File: src/rtl/seg_scan_decoder.sv
// Loopback monitor for a multiplexed active-low 7-segment bus: rebuilds the displayed
// hex value per digit and publishes complete frames atomically.
module seg_scan_decoder #(
   parameter int DIGITS        = 8,
   parameter int STABLE_CYCLES = 4
) (
   input  logic                  clk,
   input  logic                  rst,
   input  logic [DIGITS-1:0]     an,
   input  logic [7:0]            seg,
   output logic [4*DIGITS-1:0]   value,
   output logic [DIGITS-1:0]     dp,
   output logic [DIGITS-1:0]     blank,
   output logic                  err,
   output logic                  frame_valid
);

   localparam int CW = $clog2(STABLE_CYCLES + 1);
   localparam logic [CW-1:0] STB = CW'(STABLE_CYCLES);

   localparam logic [1:0] IDLE   = 2'd0;
   localparam logic [1:0] SETTLE = 2'd1;
   localparam logic [1:0] HOLD   = 2'd2;

   logic [DIGITS-1:0]        an_q, an_p_q;
   logic [7:0]               seg_q, seg_p_q;
   logic [1:0]               state_q, state_d;
   logic [CW-1:0]            cnt_q, cnt_d, cnt_n;
   logic [DIGITS-1:0]        seen_q, seen_d;
   logic [DIGITS-1:0][3:0]   val_sh_q;
   logic [DIGITS-1:0]        dp_sh_q, blank_sh_q, err_sh_q, err_sh_d;
   logic [4*DIGITS-1:0]      value_q;
   logic [DIGITS-1:0]        dp_q, blank_q;
   logic                     err_q, fv_q;

   logic [DIGITS-1:0] sel;
   logic              one_hot, same, cap, pub;
   logic [3:0]        dec_nib;
   logic              dec_blank, dec_err;

   // dp is decoded separately, so the pattern lookup always sees dp off
   always_comb begin
      dec_nib   = 4'h0;
      dec_blank = 1'b0;
      dec_err   = 1'b0;
      case ({1'b1, seg_q[6:0]})
         8'hC0: dec_nib = 4'h0;
         8'hF9: dec_nib = 4'h1;
         8'hA4: dec_nib = 4'h2;
         8'hB0: dec_nib = 4'h3;
         8'h99: dec_nib = 4'h4;
         8'h92: dec_nib = 4'h5;
         8'h82: dec_nib = 4'h6;
         8'hF8: dec_nib = 4'h7;
         8'h80: dec_nib = 4'h8;
         8'h98: dec_nib = 4'h9;
         8'h88: dec_nib = 4'hA;
         8'h83: dec_nib = 4'hB;
         8'hC6: dec_nib = 4'hC;
         8'hA1: dec_nib = 4'hD;
         8'h86: dec_nib = 4'hE;
         8'h8E: dec_nib = 4'hF;
         8'hFF: dec_blank = 1'b1;
         default: dec_err = 1'b1;
      endcase
   end

   always_comb begin
      sel     = ~an_q;
      one_hot = $onehot(sel);
      same    = (an_q == an_p_q) && (seg_q == seg_p_q);
      state_d = state_q;
      cnt_d   = cnt_q;
      cnt_n   = cnt_q;
      cap     = 1'b0;
      if (!one_hot) begin
         state_d = IDLE;
         cnt_d   = '0;
      end else if (!(state_q == HOLD && same)) begin
         cnt_n = (state_q == IDLE || !same) ? CW'(1) : cnt_q + CW'(1);
         cnt_d = cnt_n;
         if (cnt_n == STB) begin
            cap     = 1'b1;
            state_d = HOLD;
         end else begin
            state_d = SETTLE;
         end
      end
   end

   // seen stays all-ones for exactly one cycle; a capture on that edge starts the next frame
   always_comb begin
      pub      = &seen_q;
      seen_d   = (pub ? '0 : seen_q) | (cap ? sel : '0);
      err_sh_d = pub ? '0 : err_sh_q;
      for (int k = 0; k < DIGITS; k++)
         if (cap && sel[k]) err_sh_d[k] = dec_err;
   end

   always_ff @(posedge clk or posedge rst) begin
      if (rst) begin
         an_q       <= '1;
         seg_q      <= '1;
         an_p_q     <= '1;
         seg_p_q    <= '1;
         state_q    <= IDLE;
         cnt_q      <= '0;
         seen_q     <= '0;
         val_sh_q   <= '0;
         dp_sh_q    <= '0;
         blank_sh_q <= '0;
         err_sh_q   <= '0;
         value_q    <= '0;
         dp_q       <= '0;
         blank_q    <= '1;
         err_q      <= 1'b0;
         fv_q       <= 1'b0;
      end else begin
         an_q     <= an;
         seg_q    <= seg;
         an_p_q   <= an_q;
         seg_p_q  <= seg_q;
         state_q  <= state_d;
         cnt_q    <= cnt_d;
         seen_q   <= seen_d;
         err_sh_q <= err_sh_d;
         for (int k = 0; k < DIGITS; k++) begin
            if (cap && sel[k]) begin
               val_sh_q[k]   <= dec_nib;
               dp_sh_q[k]    <= ~seg_q[7];
               blank_sh_q[k] <= dec_blank;
            end
         end
         fv_q <= pub;
         if (pub) begin
            value_q <= val_sh_q;
            dp_q    <= dp_sh_q;
            blank_q <= blank_sh_q;
            err_q   <= |err_sh_q;
         end
      end
   end

   assign value       = value_q;
   assign dp          = dp_q;
   assign blank       = blank_q;
   assign err         = err_q;
   assign frame_valid = fv_q;

endmodule
File: config.mk
export PLATFORM = asap7
export DESIGN_NAME = seg_scan_decoder
export DESIGN_NICKNAME = d
export VERILOG_FILES = /design/src/rtl/seg_scan_decoder.sv
export SDC_FILE = /design/constraint.sdc
export NUM_CORES = 1
export LEC_CHECK = 0
export ABC_AREA = 1
export BUFFER_PORTS_ARGS = -buffer_cell BUFx2_ASAP7_75t_R
export CORE_MARGIN = 2
export CORE_UTILIZATION = 49
export CORNER = BC
export DETAILED_ROUTE_END_ITERATION = 8
export PLACE_DENSITY = 0.69
export RECOVER_POWER = 50
export SLEW_MARGIN = 40
export SYNTH_ARGS = -nofsm -noshare
export SYNTH_HDL_FRONTEND = slang
export SYNTH_SLANG_ARGS = --single-unit
File: constraint.sdc
# times in ps, capacitances in fF
create_clock -name clk -period 583 [get_ports clk]
set_input_delay 0 -clock clk [delete_from_list [all_inputs] [get_ports clk]]
set_output_delay 0 -clock clk [all_outputs]
set_load 2 [all_outputs]
-- After elaboration in Yosys (flattened, before gate mapping)
Index checks and enable logic that the tools add are counted.
- flip-flop bits (word level): 151
- output and inout port bits: 50
- bits in writable memories: 0
- latch bits: 0
- memories: 0
- input bits: 18
- word-level logic and storage cells: 125
- ROM bits: 0
- add/sub/neg operators: 8
- shift operators: 0
- equality and inequality tests: 22
- bitwise gates (word level): 3
- reduce and logical (&&, ||, !) cells: 25
- divide/modulo/power cells: 0
- multiplexer cells: 23
- $lt $le $gt $ge: 0
- multipliers: 0
- operators with widths (operator ; count):
    4-bit one-hot mux with 15 select lines ; 1
    7-bit == test, second input constant ; 5
    8-bit 2-to-1 mux ; 3
    7-bit by 5-bit == test with 1-bit output, second input constant ; 3
    7-bit by 6-bit == test with 1-bit output, second input constant ; 3
    17-bit OR reduction ; 1
    8-bit == test ; 2
    2-bit nonzero test ; 8
    7-bit by 2-bit == test with 1-bit output, second input constant ; 2
    7-bit by 4-bit == test with 1-bit output, second input constant ; 2
    1-bit 2-to-1 mux ; 13
    1-bit logical AND ; 10
    3-bit 2-to-1 mux ; 3
    1-bit by 1-bit adder with 2-bit output ; 4
    8-bit NOT ; 1
    8-bit OR ; 1
    8-bit AND reduction ; 1
    8-bit OR reduction ; 1
    7-bit by 3-bit == test with 1-bit output, second input constant ; 1
    7-bit zero test ; 1
    2-bit by 2-bit adder with 3-bit output ; 2
    2-bit 2-to-1 mux ; 3
    3-bit by 3-bit adder with 4-bit output ; 1
    4-bit by 1-bit == test with 1-bit output, second input constant ; 1
    other kinds (8) ; 8

-- Logic depth before layout (Yosys ltp)
- depth in word-level cells: 11
- gate-level depth with buffers: 12

-- Worst setup path after synthesis
Ideal clock, no wire load.
- path type: reg2reg
- from: reg an_q[1]
- to: reg err_sh_q[0]
- path buffers: 2
- data arrival time: 273.9 ps
- stages on the path, launching flop included: 12
- clock period less this slack: 288.9 ps
- slack: 294.1 ps
- path through: DFFASRHQNx1 > FAx1 > XOR2x1 > NAND2x1 > NOR2x1 > NOR3x1 > OAI21x1 > NOR2x2 > BUFx12f > BUFx12f > NAND3x2 > NAND2x2
- word-level cells in the longest chain between the ends: 11
- RTL lines (what ; line ; RTL):
    start, declared ; 25 ; logic [DIGITS-1:0] an_q, an_p_q;
    start signal, assigned ; 119 ; an_q <= an;
    parallel branches: the longest is 8 deep, another holds 3-bit by 3-bit adder with 4-bit output ; - ;
    1-bit 2-to-1 mux * ; 76 ; if (!one_hot) begin
    1-bit logical AND * ; 97 ; if (cap && sel[k]) err_sh_d[k] = dec_err;
    1-bit 2-to-1 mux or 2-bit nonzero test (tied branches) ; - ;
    end signal, assigned ; 126 ; err_sh_q <= err_sh_d;
    end, declared ; 31 ; logic [DIGITS-1:0] dp_sh_q, blank_sh_q, err_sh_q, err_sh_d;
Every way passes the cells marked *.
A chain may end at the register's enable or synchronous reset.

-- Final worst setup path
- from: reg an_q[1]
- to: reg val_sh_q[7] (netlist name)
- word-level cells in the longest chain between the ends: 10
- RTL lines (what ; line ; RTL):
    parallel branches: the longest is 9 deep, another holds 3-bit by 3-bit adder with 4-bit output ; - ;
    1-bit logical AND * ; 128 ; if (cap && sel[k]) begin
    end signal, assigned by index ; 129 ; val_sh_q[k] <= dec_nib;
    end, declared ; 30 ; logic [DIGITS-1:0][3:0] val_sh_q;
Marks and branches as above.

==> results by group <==
Outcome
  – Outcome: finished clean

STA
  – Setup TNS: 0 ps
  – RSZ-0062 raised after global routing: no
  – Period utilization: about three quarters
  – Fin. Hold Viols: 0
  – Fmax: roughly 2200 MHz
  – Min cycle time layout: around 450 ps
  – # setup viols final: 0
  – Tightest Pin Transition: between 200 and 250 ps
  – Rel. slew slack: about 28%
  – Fin. max-slew vios: 0
  – Final Skew: around 5.7 ps

Place
  – Post-DP Area: 129.3 um2
  – # port buffers: 67
  – Detailed-placement wirelength estimate: roughly 1.4 mm
  – RD Place Congestion: around 0.54

GRT
  – First-pass GRT wire length: roughly 3.4 mm
  – Gr ovfl total: 0
  – GR Util All Layers: ~7%
  – Vias in the first global route: slightly below 7000
  – Largest net degree at the start of global routing: between 60 and 70

Power
  – PD cells: roughly 5000 mW/mm2
  – Static Leak: 70.22 nW
  – Peak supply drop: about 0.002 V
  – Tot Pwr: 0.7122 mW

Setup path
  – Most used cell along the critical path: NAND2x1
  – FF-to-FF path depth: 10
  – Req. time, crit path: between 600 and 700 ps
  – Worst setup EP type: register
  – CP Cell Sequence: FAx1 -> XOR2x1 -> NAND2x1 -> NOR2x1 -> NOR3x1 -> OAI21x1 -> NOR2x2 -> BUFx3 -> NAND3x1 -> NAND2x1
  – Crit path max fanout: 23
  – CP max stage cell: DFFASRHQNx1
  – Critical Path Source Type: register
  – Crit path kind: register to register
  – Worst path max stage delay: 96 ps
  – Crit path DAT: between 400 and 500 ps

Logic synthesis
  – Register area share after synthesis: a little under half
  – Cells after Synth: about 760
  – Asr flop ratio synth: 100.0%
  – Dominant synthesized flop cell: DFFASRHQNx1
  – Area leader, netlist: DFFASRHQNx1
  – Dominant cells by area after synthesis: DFFASRHQNx1 48%, NAND2x1 6.8%, NOR2x1 6.7%, NAND3x1 6.6%, OAI21x1 5.9%
  – Mean Syn Cell Area: approximately 0.16 um2
  – Top cell type's share of synthesized area: a little under half
  – Syn Std Cell Area: between 100 and 150 um2
  – Synth unique cells: 37
  – Post-synthesis sequential element count: between 150 and 200
  – Synth Warn #: 1

Detailed routing
  – ANT nets after route: 0
  – Residual DRC: 0
  – Routed wire length: 2.116 mm
  – DR pass1 iterations: 3
  – Via density: 6.039
  – Starting DRC count in detailed routing: 139
  – Via Count: 7211
  – DR WL/cell: ~1.8 um

Floorplanning
  – Core ar.: roughly 240 um2
  – Die width: just under 20 um
  – Total die area: between 300 and 400 um2
  – IO Pins: between 60 and 70
  – Initial cell density of the core: roughly half
  – Die Ht: 19.62 um
  – Site row count: 57

Clock tree
  – Clock transition at path regs: roughly 15 ps
  – CTS Buffer Depth: 2
  – Post-CTS setup buffers: 0
  – Hold-fix buffers at CTS: 100
  – H-tree lvl count: 4
  – TritonCTS Buffers: 17
  – Skew-Pair Late Insertion Delay: 64 ps
  – Root buf cell: BUFx4
  – Post_cts resized: 0
  – CTS tree: done
  – Sink Count: 151

Layout
  – Final net count: 1086
  – Area Growth Syn to Fin: 19.39%
  – Final Instance Area: 142.7 um2
  – Share of layout cells above drive strength 1: around 26%
  – Diode count: 0

Worst hold path
  – Worst hold path type: input port to register
  – Hold Path Stages: 7

Job
  – MaxCap Viol Count: 0
==> worst max-delay path, delay by kind of cell (launching register included) <==
| family | cells | cell delay, ps |
|---|---|---|
| AO/OA/AOI/OAI | 1 | 22 |
| XOR/XNOR | 1 | 34 |
| adder cells (fa/ha/maj) | 1 | 90 |
| buffers and inverters | 1 | 44 |
| flip-flops | 1 | 96 |
| AND/OR/NAND/NOR | 6 | 136 |
==> synth_stat cells (9+ instances only) <==
library cell / number
BUFx2: 14
AO21x1: 49
NAND2x1: 93
BUFx6f: 15
DFFASRHQNx1: 151
OAI21x1: 60
NAND3x1: 49
NAND2x2: 9
BUFx12f: 9
XNOR2x2: 9
NAND3x2: 10
OAI22x1: 9
INVx1: 114
XOR2x1: 10
NOR2x1: 91
==> power breakdown <==
| part | internal [mW] | switching [mW] | total, mW |
|---|---|---|---|
| sequential | 0.235 | 0.0127 | 0.248 |
| combinational | 0.0315 | 0.0477 | 0.0793 |
| clock | 0.228 | 0.157 | 0.385 |
==> metrics by stage <==
step,utilization (%),worst slack [ps],cells,hold WS [ps]
2_1_floorplan,-,146.1,909,-9.972
3_3_place_gp,54.01,151.1,1056,1.090
3_5_place_dp,54.01,145.2,1056,1.147
4_1_cts,59.28,139.8,1188,4.091
5_1_grt,59.62,115.4,1194,4.296
6_report,59.62,135.4,1194,6.098
==> kinds of logic after synthesis <==
group	Yosys count	synth area share, %
xor+xnor	32	4.501
other cells	1	0.03659
flops	151	47.89
compound gates	128	11.52
buf+inv	170	10.06
fa+ha+maj	1	0.1708
simple gates	276	25.82
==> placed cells by master, fill, tap and decap left out, types with 5 or more instances in the layout <==
cell type / n
OA21x2: 5
OR4x1: 5
TIEHIx1: 151
BUFx3: 6
NOR2x1: 90
INVx3: 7
OAI21x1: 60
BUFx10: 16
NOR2x2: 5
NAND3x1: 49
NAND3x2: 10
BUFx2: 175
XOR2x1: 10
XNOR2x2: 9
NAND2x2: 9
XOR2x2: 6
OAI22x1: 9
INVx4: 5
XNOR2x1: 7
DFFASRHQNx1: 151
AND3x1: 5
INVx2: 5
NAND2x1: 93
INVx1: 114
AO21x1: 49
==> per-layer routing <==
metal / GRT usage (%) / vias up / wire (um)
M7: 0 / - / 0
M6: 0 / 0 / 0
M5: 1.426 / 0 / 37
M4: 1.770 / 49 / 141
M3: 14.04 / 284 / 1098
M2: 16.07 / 4113 / 839
M1: - / 2765 / -
==> path summary, 6_finish.rpt <==
check                                      from                      end  slack [ps]
hold / removal                           seg[6]       seg_q[6]$_DFF_PP1_           6
max in group asynchronous                   rst    value[18]$_DFFE_PP0P_         312
setup reg to reg              an_q[1]$_DFF_PP1_  val_sh_q[7]$_DFFE_PP0P_         135
min in group asynchronous                   rst        dp[1]$_DFFE_PP0P_          26
setup / recovery              an_q[1]$_DFF_PP1_  val_sh_q[7]$_DFFE_PP0P_         135
hold reg to reg            cnt_q[2]$_DFFE_PP0P_     cnt_q[2]$_DFFE_PP0P_          38
==> layout make-up <==
type | instances | area [um2]
Fill cell | 1301 | 96.64
Sequential cell | 151 | 57.24
Multi-Input combinational cell | 437 | 50.27
Timing Repair Buffer | 184 | 14.22
Tie cell | 151 | 6.605
Inverter | 125 | 5.730
Clock buffer | 24 | 4.622
Tap cell | 114 | 3.324
Clock inverter | 8 | 0.6998
No activity file was read; power rests on OpenSTA's default activity.
